<file path="src/rtl/encrypt_v2_pkg.sv">
// Shared types and cipher primitives (round, key schedule, key addition) for encrypt_v2.
// 64-bit block, 80-bit key substitution-permutation cipher.
package encrypt_v2_pkg;

  localparam int unsigned N_B = 64;
  localparam int unsigned N_K = 80;
  localparam int unsigned N_R = 31;

  typedef logic [N_B-1:0] blk_t;
  typedef logic [N_K-1:0] key_t;

  typedef enum logic [1:0] {
    ST_IDLE = 2'd0,
    ST_BUSY = 2'd1,
    ST_DONE = 2'd2
  } state_e;

  typedef struct packed {
    key_t key;
    blk_t blk;
  } req_t;

  function automatic logic [3:0] sbox4(input logic [3:0] x);
    logic [3:0] y;
    y = 4'h0;
    case (x)
      4'h0: y = 4'hC;
      4'h1: y = 4'h5;
      4'h2: y = 4'h6;
      4'h3: y = 4'hB;
      4'h4: y = 4'h9;
      4'h5: y = 4'h0;
      4'h6: y = 4'hA;
      4'h7: y = 4'hD;
      4'h8: y = 4'h3;
      4'h9: y = 4'hE;
      4'hA: y = 4'hF;
      4'hB: y = 4'h8;
      4'hC: y = 4'h4;
      4'hD: y = 4'h7;
      4'hE: y = 4'h1;
      default: y = 4'h2;
    endcase
    return y;
  endfunction

  function automatic blk_t sbox_layer(input blk_t s);
    blk_t r;
    r = '0;
    for (int n = 0; n < int'(N_B / 4); n++) begin
      r[4*n +: 4] = sbox4(s[4*n +: 4]);
    end
    return r;
  endfunction

  // Bit i moves to 16*(i mod 4) + i/4.
  function automatic blk_t p_layer(input blk_t s);
    blk_t r;
    r = '0;
    for (int i = 0; i < int'(N_B); i++) begin
      r[16*(i%4) + i/4] = s[i];
    end
    return r;
  endfunction

  function automatic blk_t round_fn(input blk_t b, input key_t k);
    return p_layer(sbox_layer(b ^ k[N_K-1 -: N_B]));
  endfunction

  function automatic key_t key_schedule(input key_t k, input logic [4:0] rc);
    key_t r;
    r = {k[18:0], k[N_K-1:19]};
    r[N_K-1 -: 4] = sbox4(r[N_K-1 -: 4]);
    r[19:15] = r[19:15] ^ rc;
    return r;
  endfunction

  function automatic blk_t key_addition(input blk_t b, input key_t k);
    return b ^ k[N_K-1 -: N_B];
  endfunction

endpackage

</file>
<file path="src/rtl/encrypt_v2_round_step.sv">
// One gated cipher stage: round then key schedule when r <= N_R, otherwise pass-through.
module encrypt_v2_round_step
  import encrypt_v2_pkg::*;
#(
  parameter int unsigned CNT_W = 6
) (
  input  logic [N_B-1:0]   blk_i,
  input  logic [N_K-1:0]   key_i,
  input  logic [CNT_W-1:0] r_i,
  output logic [N_B-1:0]   blk_o,
  output logic [N_K-1:0]   key_o
);

  logic en;

  assign en    = (r_i <= CNT_W'(N_R));
  // Round consumes the pre-schedule key of the same index.
  assign blk_o = en ? round_fn(blk_i, key_i) : blk_i;
  assign key_o = en ? key_schedule(key_i, r_i[4:0]) : key_i;

endmodule

</file>
<file path="src/rtl/encrypt_v2.sv">
// Iterative block cipher: UNROLL rounds per clock, valid/ready on request and result sides.
// c and out_valid are registered; in_ready is a decode of state and out_ready.
module encrypt_v2
  import encrypt_v2_pkg::*;
#(
  parameter int unsigned UNROLL = 1,
  parameter int unsigned RC_W   = 5
) (
  input  logic           clk,
  input  logic           rst_n,
  input  logic           in_valid,
  output logic           in_ready,
  input  logic [N_K-1:0] k,
  input  logic [N_B-1:0] m,
  output logic           out_valid,
  input  logic           out_ready,
  output logic [N_B-1:0] c,
  output logic           busy
);

  // Round-index register sized so rnd_q + UNROLL never wraps.
  localparam int unsigned CNT_MIN = $clog2(N_R + UNROLL + 1);
  localparam int unsigned CNT_W   = (RC_W > CNT_MIN) ? RC_W : CNT_MIN;

  if (UNROLL < 1 || UNROLL > N_R) begin : g_bad_unroll
    $error("encrypt_v2: UNROLL must be within 1..N_R");
  end
  if ((1 << CNT_W) <= (N_R + UNROLL)) begin : g_bad_cnt
    $error("encrypt_v2: round index width too small");
  end
  if ((1 << RC_W) <= N_R) begin : g_bad_rcw
    $error("encrypt_v2: RC_W cannot index N_R rounds");
  end

  state_e           state_q, state_d;
  blk_t             blk_q, blk_d;
  key_t             key_q, key_d;
  blk_t             c_q, c_d;
  logic             ov_q, ov_d;
  logic [CNT_W-1:0] rnd_q, rnd_d;

  req_t req;
  logic accept;
  logic last;

  blk_t blk_ch [UNROLL+1];
  key_t key_ch [UNROLL+1];

  assign req      = '{key: k, blk: m};
  assign in_ready = (state_q == ST_IDLE) || ((state_q == ST_DONE) && out_ready);
  assign accept   = in_valid && in_ready;
  assign last     = (rnd_q + CNT_W'(UNROLL)) > CNT_W'(N_R);

  assign blk_ch[0] = blk_q;
  assign key_ch[0] = key_q;

  for (genvar j = 0; j < int'(UNROLL); j++) begin : g_stage
    encrypt_v2_round_step #(
      .CNT_W(CNT_W)
    ) u_step (
      .blk_i(blk_ch[j]),
      .key_i(key_ch[j]),
      .r_i  (rnd_q + CNT_W'(j)),
      .blk_o(blk_ch[j+1]),
      .key_o(key_ch[j+1])
    );
  end

  // Next-state and datapath update.
  always_comb begin
    state_d = state_q;
    blk_d   = blk_q;
    key_d   = key_q;
    c_d     = c_q;
    ov_d    = ov_q;
    rnd_d   = rnd_q;
    case (state_q)
      ST_IDLE: begin
        if (accept) begin
          blk_d   = req.blk;
          key_d   = req.key;
          rnd_d   = CNT_W'(1);
          state_d = ST_BUSY;
        end
      end
      ST_BUSY: begin
        blk_d = blk_ch[UNROLL];
        key_d = key_ch[UNROLL];
        rnd_d = rnd_q + CNT_W'(UNROLL);
        if (last) begin
          c_d     = key_addition(blk_ch[UNROLL], key_ch[UNROLL]);
          ov_d    = 1'b1;
          state_d = ST_DONE;
        end
      end
      ST_DONE: begin
        if (out_ready) begin
          ov_d    = 1'b0;
          state_d = ST_IDLE;
          if (in_valid) begin
            blk_d   = req.blk;
            key_d   = req.key;
            rnd_d   = CNT_W'(1);
            state_d = ST_BUSY;
          end
        end
      end
      default: begin
        ov_d    = 1'b0;
        state_d = ST_IDLE;
      end
    endcase
  end

  always_ff @(posedge clk or negedge rst_n) begin
    if (!rst_n) begin
      state_q <= ST_IDLE;
      blk_q   <= '0;
      key_q   <= '0;
      c_q     <= '0;
      ov_q    <= 1'b0;
      rnd_q   <= '0;
    end else begin
      state_q <= state_d;
      blk_q   <= blk_d;
      key_q   <= key_d;
      c_q     <= c_d;
      ov_q    <= ov_d;
      rnd_q   <= rnd_d;
    end
  end

  assign c         = c_q;
  assign out_valid = ov_q;
  assign busy      = (state_q == ST_BUSY);

endmodule

</file>
<file path="config.mk">
export PLATFORM = asap7
export DESIGN_NAME = encrypt_v2
export DESIGN_NICKNAME = d
export VERILOG_FILES = /design/src/rtl/encrypt_v2_pkg.sv /design/src/rtl/encrypt_v2_round_step.sv /design/src/rtl/encrypt_v2.sv
export SDC_FILE = /design/constraint.sdc
export NUM_CORES = 1
export LEC_CHECK = 0
export BUFFER_PORTS_ARGS = -buffer_cell BUFx2_ASAP7_75t_R
export CAP_MARGIN = 20
export CORE_MARGIN = 2
export CORE_UTILIZATION = 60
export CORNER = TC
export DETAILED_ROUTE_END_ITERATION = 10
export PLACE_DENSITY = 0.81
export SKIP_CTS_REPAIR_TIMING = 1
export SLEW_MARGIN = 10
export SYNTH_ARGS = -nofsm -noshare
export SYNTH_HDL_FRONTEND = slang
export SYNTH_SLANG_ARGS = --single-unit
</file>
<file path="constraint.sdc">
# times in ps, capacitances in fF
create_clock -name clk -period 350 [get_ports clk]
set_input_delay 17.5 -clock clk [delete_from_list [all_inputs] [get_ports clk]]
set_output_delay 17.5 -clock clk [all_outputs]
set_load 1 [all_outputs]
</file>
==> flow_summary_export.csv, run 1 <==
group,metric,value,unit
floorplanning,rows,73,
global_routing,grt_max_degree,157,
global_routing,use_m3,26.3,%
clock_tree,root_buffer,"BUFx4",
outcome,status,"finished with violations",
sta,hold_violations,0,
sta,hold-worst-slack,4.00,ps
finish,instances_no_fill,2801,
logic_synthesis,syn-cell-area,240,um2
clock_tree,cts_buffers,27,
setup_path,r2r-start,"rnd_q[5]$_DFFE_PN0P_",
clock_tree,clockBufferDepth,3,
routing,drcViolationCount,0,
routing,via_count,21739,
clock_tree,htree_num_levels,1,
sta,slew_viol_final,0,
global_routing,grt_pass1_wl,9.95,mm
floorplanning,fp.dieArea,576,um2
setup_path,start_kind,"flop",
logic_synthesis,ys.flop_type,"DFFASRHQNx1",
sta,finalCritPeriodShare,111,%
finish,diodes,0,
setup_path,startpoint,"rnd_q[5]$_DFFE_PN0P_",
routing,post_drt_wl_per_cell,2.77,um
logic_synthesis,synth_cell_types,35,
setup_path,cp_data_required_time,432,ps
logic_synthesis,synth-warning-count,1,
sta,fin_skew,7.42,ps
finish,fill_cells,1729,
floorplanning,fp.dieW,24.0,um
floorplanning,io_pins,215,
setup_path,cp.arrival,468,ps
setup_path,crit_slowest_cell,"DFFASRHQNx1",
sta,setup_viol,62,
logic_synthesis,synth.top_cell.area_share,34.3,%
global_routing,grtUsagem4,4.71,%
logic_synthesis,synth_commonest_cells,"222 x AO21x1, 217 x DFFASRHQNx1, 202 x INVx1",
floorplanning,core-area,393,um2
sta,maxSlewHeadroom,12.5,%
global_routing,grt_usage,13.6,%
finish,post-route-util,78.2,%
logic_synthesis,ys_seq_area_share,34.3,%
routing,totalWireLength,7.75,mm
setup_path,crit_path_end,"c[60]$_DFFE_PN0P_",
routing,detail-route-antenna-nets,0,
logic_synthesis,ys_ff_latch,217,
sta,max_freq,2590,MHz
finish,postLayoutCellArea,307,um2
sta,finalWorstSetupSlack,-36.8,ps
floorplanning,fp.dieH,24.0,um
setup_path,worstRegToRegCells,6,
placed_design,dpl_cell_area,267,um2
clock_tree,clkTransAtPathRegs,17,ps
logic_synthesis,avgSynthCellArea,0.134,um2
routing,vias_per_cell,7.76,
floorplanning,start_util,61.1,%
logic_synthesis,synthArstFlopShare,100,%
placed_design,dp_cells,2305,
setup_path,crit_type,"reg -> reg",
global_routing,overflow,0,
finish,fin_nets,2785,
logic_synthesis,yosysTopAreaCell,"DFFASRHQNx1",
global_routing,grtUsagem2,32.9,%
routing,drt_iter0_drc,729,
logic_synthesis,synth_area_leaders,"DFFASRHQNx1 34%, XNOR2x2 9.4%, AO22x1 8.7%",
logic_synthesis,yosys.cell_count.top_type,"AO21x1",
sta,period_needed,387,ps
setup_path,worstPathCellList,"INVx3 -> BUFx10 -> AOI221x1 -> AO22x1 -> XOR2x2 -> OA21x2",
setup_path,endpoint_kind,"flop",
finish,syn_to_final_growth,27.9,%
outcome,violations,"negative setup slack",
clock_tree,clock_sink_count,217,
placed_design,io_buffer_count,214,
routing,drt_pass1_iterations,4,
setup_path,reg2reg_slack,-37,ps
setup_path,slowest_delay,78,ps
placed_design,gp_congestion,0.633,
setup_path,r2r_end,"c[60]$_DFFE_PN0P_",
global_routing,busiest_layer,"M2",
finish,drive_gt1_share,51.1,%
sta,worst_slew_pin_slew,280,ps
placed_design,post-dp-hpwl,5.22,mm
setup_path,worstPathMaxFanout,123,
worst_hold_path,hp-class,"in -> reg",
job,maxCapViolCount,0,
logic_synthesis,synthCells,1786,
global_routing,grt_pass1_vias,16341,
clock_tree,clock_latency,104,ps
clock_tree,cts_tree,"done",
## registers in the layout, summed over array words and instances (netlist names)
register,cells
rnd_q,6
out_valid,1
c,64
key_q,80
state_q,2
blk_q,64
## placed cells by master (no fill, tap or decap), types with 2 or more instances in the layout
| cell | n |
|---|---|
| AOI21x1 | 20 |
| BUFx10 | 6 |
| AOI221x1 | 2 |
| AO31x2 | 2 |
| AND4x1 | 2 |
| OAI21x1 | 17 |
| OA211x2 | 48 |
| XOR2x2 | 80 |
| INVx3 | 2 |
| AND3x1 | 42 |
| AND2x2 | 151 |
| BUFx2 | 666 |
| XNOR2x2 | 140 |
| BUFx6f | 16 |
| AO21x2 | 37 |
| OR3x1 | 53 |
| AO21x1 | 220 |
| NOR2x1 | 27 |
| AO22x1 | 160 |
| BUFx4 | 3 |
| OR2x2 | 7 |
| NAND2x1 | 77 |
| BUFx3 | 45 |
| BUFx8 | 32 |
| OA21x2 | 115 |
| TIEHIx1 | 217 |
| INVx1 | 200 |
| DFFASRHQNx1 | 217 |
| OR4x1 | 19 |
| AOI22x1 | 6 |
| AO221x1 | 13 |
| AO32x1 | 3 |
| OA22x2 | 2 |
## how the worst min path moves through the flow
| stage | from | endpoint | slack [ps] | depth (start not counted) |
|---|---|---|---|---|
| 3_3_place_gp | rst_n | c[40]$_DFFE_PN0P_ | 36 | 1 |
| 4_1_cts | rst_n | c[40]$_DFFE_PN0P_ | -75 | 1 |
| 5_1_grt | m[13] | blk_q[13]$_DFFE_PN0P_ | -0.4 | 6 |
| 3_5_place_dp | rst_n | c[40]$_DFFE_PN0P_ | 36 | 1 |
| 2_1_floorplan | rst_n | blk_q[0]$_DFFE_PN0P_ | -4 | 0 |
| 6_report | k[76] | key_q[76]$_DFFE_PN0P_ | 4 | 5 |
## kinds of logic (layout without fill, tap and decap cells)
| logic type | Yosys count | in the layout | share of synthesized area, % |
|---|---|---|---|
| xor gates and xnor gates | 221 | 221 | 14.8 |
| DFF | 217 | 217 | 34.3 |
| AOI/OAI and AO/OA | 648 | 648 | 29.3 |
| buffers and inverters | 320 | 973 | 7.67 |
| other | 1 | 217 | 0.0182 |
| and+or+nand+nor | 379 | 379 | 13.9 |
## final cells by class
cell class | instances | area, um2 | area share [%]
clock buffers | 47 | 7.20 | 2.35
well taps | 146 | 4.26 | 1.39
flip-flops and latches | 217 | 82.3 | 26.8
inverters | 203 | 8.95 | 2.92
multi-input cells | 1248 | 139 | 45.4
tie cells | 217 | 9.49 | 3.09
repair buffers | 723 | 55.4 | 18.1
## critical path, delay by kind of cell (launching register included)
kind / cells / cell delay, ps
AO/OA/AOI/OAI: 3 / 117
XOR/XNOR: 1 / 38
buffers and inverters: 2 / 51
flip-flops: 1 / 78
## routing by layer
metal,up-vias,part of all wire [%],wire (um)
M7,-,0,0
M6,0,0,0
M5,0,4.1,316
M4,269,18,1360
M3,2498,48,3750
M2,11391,30,2320
M1,7581,-,-
## per-stage QoR
step	TNS [ps]	setup WS, ps
after floorplan	0	37.9
after global placement	0	29.6
after detailed placement	0	25.7
after CTS	-14.0	-14.0
after global routing	-12.2	-4.71
final	-540	-36.8
Power of run 1 is left out: the tool's default activity adds up to more than one toggle a clock period on the data nets, which glitch-free logic cannot reach.
==> inputs of run 2 (changes only) <==
--- a/config.mk
+++ b/config.mk
@@ -5,13 +5,13 @@
 export SDC_FILE = /design/constraint.sdc
 export NUM_CORES = 1
 export LEC_CHECK = 0
-export BUFFER_PORTS_ARGS = -buffer_cell BUFx2_ASAP7_75t_R
 export CAP_MARGIN = 20
 export CORE_MARGIN = 2
-export CORE_UTILIZATION = 60
+export CORE_UTILIZATION = 65
 export CORNER = TC
 export DETAILED_ROUTE_END_ITERATION = 10
-export PLACE_DENSITY = 0.81
+export DONT_BUFFER_PORTS = 1
+export PLACE_DENSITY = 0.82
 export SKIP_CTS_REPAIR_TIMING = 1
 export SLEW_MARGIN = 10
 export SYNTH_ARGS = -nofsm -noshare
==> run 2 against run 1 <==
Against the previous run:
- the flow finishes with violations (negative hold slack, negative setup slack)
- clock-buffer cell count is 1 lower
- critical path depth is 4 higher
- routed wire length is 4.7% lower
- sequential share of layout area is 1.5 points higher
- die area is 6.4% lower
- register-to-register slack better by 26 ps
==> flow_summary_export.csv, run 2 (same netlist as run 1, synthesis figures left out) <==
group,metric,value,unit
clock_tree,clkTransAtPathRegs,16,ps
floorplanning,fp.dieArea,539,um2
global_routing,grt_pass1_wl,9.69,mm
setup_path,r2r-start,"state_q[0]$_DFFE_PN0P_",
floorplanning,rows,70,
setup_path,crit_type,"reg -> reg",
outcome,status,"finished with violations",
finish,fin_nets,2557,
clock_tree,clock_sink_count,217,
setup_path,cp_common_cell,"BUFx2",
worst_hold_path,hp-class,"in -> reg",
worst_hold_path,min_to,"blk_q[3]$_DFFE_PN0P_",
sta,period_needed,361,ps
setup_path,worstPathMaxFanout,67,
placed_design,io_buffer_count,0,
setup_path,start_kind,"flop",
routing,drt_pass1_iterations,4,
finish,diodes,0,
setup_path,cp_top_family,"buffers and inverters",
setup_path,crit_slowest_cell,"DFFASRHQNx1",
floorplanning,io_pins,215,
finish,final_cell_mix,"435 x BUFx2, 220 x AO21x1, 217 x DFFASRHQNx1, 217 x TIEHIx1, 200 x INVx1",
finish,instances_no_fill,2570,
sta,slew_viol_final,0,
routing,drt_iter0_drc,702,
finish,regMostFlops,"key_q",
setup_path,cp.arrival,461,ps
floorplanning,core-area,361,um2
sta,setup_viol,4,
job,maxCapViolCount,0,
routing,vias_per_cell,8.09,
setup_path,slowest_delay,79,ps
floorplanning,fp.dieW,23.2,um
finish,syn_to_final_growth,21.1,%
sta,hold-worst-slack,-46.3,ps
routing,via_count,20794,
global_routing,grt_usage,14.6,%
finish,largest_reg_flops,80,
setup_path,worstPathCellList,"INVx2 -> NAND2x1 -> INVx2 -> BUFx10 -> OA21x2 -> BUFx2 -> OA21x2 -> BUFx2 -> AO21x1 -> BUFx2",
sta,max_freq,2770,MHz
sta,maxSlewHeadroom,33.0,%
setup_path,worstRegToRegCells,10,
sta,fin_skew,9.39,ps
routing,totalWireLength,7.39,mm
global_routing,overflow,0,
clock_tree,cts_tree,"done",
clock_tree,htree_num_levels,1,
routing,drcViolationCount,0,
setup_path,critPathBufInv,6,
placed_design,gp_congestion,0.648,
outcome,violations,"negative hold slack, negative setup slack",
clock_tree,clockBufferDepth,3,
routing,post_drt_wl_per_cell,2.87,um
clock_tree,clock_latency,106,ps
routing,detail-route-antenna-nets,0,
finish,layout_commonest_cell,"BUFx2",
floorplanning,start_util,66.4,%
global_routing,grt_pass1_vias,15646,
setup_path,reg2reg_slack,-11,ps
worst_hold_path,hold_path_depth,3,
clock_tree,cts_buffers,27,
finish,drive_gt1_share,46.6,%
sta,hold_violations,95,
worst_hold_path,worstHoldStart,"m[3]",
floorplanning,fp.dieH,23.2,um
sta,worst_slew_pin_slew,214,ps
global_routing,grt_max_degree,218,
sta,finalCritPeriodShare,103,%
setup_path,endpoint_kind,"flop",
sta,finalWorstSetupSlack,-10.9,ps
placed_design,post-dp-hpwl,5.19,mm
placed_design,dp_cells,2089,
setup_path,r2r_end,"blk_q[15]$_DFFE_PN0P_",
placed_design,place_ws,23.5,ps
clock_tree,root_buffer,"BUFx4",
setup_path,cp_data_required_time,450,ps
run 2: cell count changes in the layout (fill, tap and decap cells not counted):
cell     before  now
NAND2x1      77   78
INVx3         2    5
NAND2x2       1    0
BUFx24        1    3
BUFx6f       16    9
BUFx12f       1    0
BUFx3        45   51
BUFx2       666  435
BUFx8        32   33
BUFx4f        0    1
INVx2         1    2
run 2: worst register-to-register path: cells and delay by family (launching register included):
family                 cells  stage delay [ps]
buffers and inverters      6              133
AO/OA/AOI/OAI              3              107
flip-flops                 1               79
AND/OR/NAND/NOR            1               37
run 2: cell type report:
cell class	instances	area, um2
multi-input combinational	1248	139
sequential	217	82.3
fill	1654	70.7
timing repair buffer	495	39.0
tie	217	9.49
inverter	203	8.94
clock buffer	46	7.23
tap	140	4.08
clock inverter	4	0.292
run 2: worst max path at each step:
stage,start,end,slack (ps),cells after the start
2_1_floorplan,rnd_q[2]$_DFFE_PN0P_,c[59]$_DFFE_PN0P_,38,9
3_3_place_gp,rnd_q[3]$_DFFE_PN0P_,c[62]$_DFFE_PN0P_,29,7
3_5_place_dp,rnd_q[2]$_DFFE_PN0P_,c[59]$_DFFE_PN0P_,23,7
4_1_cts,rnd_q[2]$_DFFE_PN0P_,c[59]$_DFFE_PN0P_,17,7
5_1_grt,state_q[0]$_DFFE_PN0P_,blk_q[15]$_DFFE_PN0P_,-10,10
6_report,state_q[0]$_DFFE_PN0P_,blk_q[15]$_DFFE_PN0P_,-11,10
run 2: metrics by stage:
| stage | hold slack [ps] | utilization [%] | area (um2) | TNS (ps) |
|---|---|---|---|---|
| 6_report | -46.3 | 80.4 | 291 | -26.8 |
| 5_1_grt | -51.1 | 80.4 | 291 | -41.6 |
| 4_1_cts | -106 | 71.5 | 258 | 0 |
| 3_5_place_dp | 4.22 | 69.4 | 251 | 0 |
| 3_3_place_gp | 6.78 | 69.4 | 251 | 0 |
| 2_1_floorplan | -3.66 | - | 249 | 0 |
run 2: per-layer routing:
| metal | GRT usage (%) | wire, um |
|---|---|---|
| M7 | 0 | 2 |
| M6 | 0 | 2 |
| M5 | 4.52 | 345 |
| M4 | 7.30 | 1430 |
| M3 | 26.8 | 3450 |
| M2 | 33.5 | 2150 |
Power of run 2 is left out for the same reason.
==> inputs of run 3 (changes only) <==
--- a/config.mk
+++ b/config.mk
@@ -7,11 +7,11 @@
 export LEC_CHECK = 0
 export CAP_MARGIN = 20
 export CORE_MARGIN = 2
-export CORE_UTILIZATION = 65
+export CORE_UTILIZATION = 30
 export CORNER = TC
 export DETAILED_ROUTE_END_ITERATION = 10
 export DONT_BUFFER_PORTS = 1
-export PLACE_DENSITY = 0.82
+export PLACE_DENSITY = 0.44
 export SKIP_CTS_REPAIR_TIMING = 1
 export SLEW_MARGIN = 10
 export SYNTH_ARGS = -nofsm -noshare
==> run 3 against run 2 <==
Against the previous run:
- the run still ends with negative hold slack, negative setup slack unresolved
- global-route usage shrank 5.1 points
- critical path depth decreased by 3
- largest cell class unchanged
- clock skew grew 3.9 ps
- sequential share of layout area decreased by 0.73 points
- non-clock buffer count rose by 47
- critical endpoint is now c[55]$_DFFE_PN0P_
- register-to-register slack improved by 6 ps
- routed wire length increased by 19%
- via count down 2.5%
- core utilization is 43 points lower
- critical path type unchanged
- hold slack better by 29 ps
- first-iteration DRC count down 38%
==> flow_summary_export.csv, run 3 (same netlist as run 1, synthesis figures left out) <==
group,metric,value,unit
outcome,status,"finished with violations",
outcome,violations,"negative hold slack, negative setup slack",
clock_tree,cts_buffers,16,
sta,worst_slew_pin_slew,237,ps
routing,drt_iter0_drc,436,
floorplanning,start_util,30.3,%
finish,syn_to_final_growth,24.3,%
floorplanning,fp.dieH,32.3,um
global_routing,overflow,0,
routing,post_drt_wl_per_cell,3.24,um
placed_design,dpl_cell_area,257,um2
setup_path,worstPathCellList,"BUFx3 -> BUFx10 -> BUFx6f -> AND2x2 -> AO21x1 -> XNOR2x2 -> AO21x2",
clock_tree,clock_latency,96,ps
routing,drt_pass1_iterations,4,
sta,maxSlewHeadroom,26.1,%
sta,fin_skew,13.3,ps
sta,slew_viol_final,0,
setup_path,cp_data_required_time,417,ps
floorplanning,core-area,792,um2
setup_path,crit_slowest_cell,"DFFASRHQNx1",
finish,largest_reg_flops,80,
floorplanning,fp.dieW,32.3,um
clock_tree,htree_num_levels,1,
placed_design,io_buffer_count,0,
routing,via_count,20272,
sta,finalCritPeriodShare,101,%
routing,vias_per_cell,7.47,
worst_hold_path,hp-class,"in -> reg",
routing,totalWireLength,8.80,mm
floorplanning,rows,104,
sta,hold-worst-slack,-17.3,ps
clock_tree,cts_tree,"done",
finish,drive_gt1_share,47.1,%
setup_path,slowest_delay,75,ps
placed_design,post-dp-hpwl,6.55,mm
routing,detail-route-antenna-nets,0,
setup_path,worstPathMaxFanout,43,
finish,diodes,0,
global_routing,grt_pass1_vias,15442,
global_routing,grt_usage,9.46,%
routing,drcViolationCount,0,
setup_path,start_kind,"flop",
sta,finalWorstSetupSlack,-4.60,ps
sta,setup_viol,4,
job,maxCapViolCount,0,
clock_tree,root_buffer,"BUFx8",
clock_tree,clkTransAtPathRegs,16,ps
sta,max_freq,2820,MHz
clock_tree,clock_sink_count,217,
floorplanning,io_pins,215,
floorplanning,fp.dieArea,1040,um2
global_routing,grt_pass1_wl,11.6,mm
finish,regMostFlops,"key_q",
setup_path,cp.arrival,421,ps
sta,period_needed,355,ps
finish,layout_commonest_cell,"BUFx2",
placed_design,gp_congestion,0.601,
global_routing,grt_max_degree,196,
sta,hold_violations,27,
finish,fin_nets,2593,
setup_path,crit_type,"reg -> reg",
clock_tree,clockBufferDepth,3,
finish,postLayoutCellArea,298,um2
setup_path,endpoint_kind,"flop",
sta,rsz0062_at_grt,"true",
finish,final_cell_mix,"453 x BUFx2, 220 x AO21x1, 217 x DFFASRHQNx1, 217 x TIEHIx1, 200 x INVx1",
## run 3: cell count changes in the layout (fill, tap and decap cells not counted), moves of 3 or more
cell	change
BUFx2	+18
BUFx4	-3
BUFx3	+13
BUFx16f	+14
BUFx10	+5
BUFx8	-29
## run 3: per-stage QoR
step	setup slack (ps)	util (%)	instances	setup TNS [ps]
after floorplan	37.9	-	2002	0
after global placement	29.0	32.5	2229	0
after detailed placement	31.2	32.5	2229	0
after CTS	23.0	33.3	2256	0
after global routing	-5.13	37.7	2715	-19.1
final	-4.60	37.7	2715	-11.5
## run 3: worst max-delay path: cells and delay by family, from the launching register on
| family | cells | cell delay (ps) |
|---|---|---|
| flops | 1 | 75 |
| compound gates | 2 | 55 |
| simple gates | 1 | 25 |
| buf+inv | 3 | 101 |
| xor+xnor | 1 | 37 |
## run 3: final timing paths
check / cells past startpoint / start / slack (ps) / to
hold / removal: 4 / k[6] / -17 / key_q[6]$_DFFE_PN0P_
hold reg to reg: 1 / blk_q[57]$_DFFE_PN0P_ / 66 / blk_q[57]$_DFFE_PN0P_
setup / recovery: 7 / rnd_q[5]$_DFFE_PN0P_ / -5 / c[55]$_DFFE_PN0P_
min in group asynchronous: 5 / rst_n / -0.1 / c[61]$_DFFE_PN0P_
setup reg to reg: 7 / rnd_q[5]$_DFFE_PN0P_ / -5 / c[55]$_DFFE_PN0P_
max in group asynchronous: 7 / rst_n / 166 / key_q[48]$_DFFE_PN0P_
## run 3: cell type report
type | instances | area, um2
multi-input combinational | 1248 | 139
tap | 261 | 7.61
inverter | 203 | 8.94
sequential | 217 | 82.3
clock inverter | 6 | 1.02
tie | 217 | 9.49
fill | 4126 | 493
clock buffer | 21 | 5.69
timing repair buffer | 542 | 44.0
## run 3: per-layer routing
metal	vias up	wire length (um)	GRT usage, %
M1	7187	-	-
M2	11692	3490	21.6
M3	1220	4190	18.5
M4	173	825	3.66
M5	0	292	2.45
M6	0	0	0
M7	-	0	0
Power of run 3 is left out for the same reason.
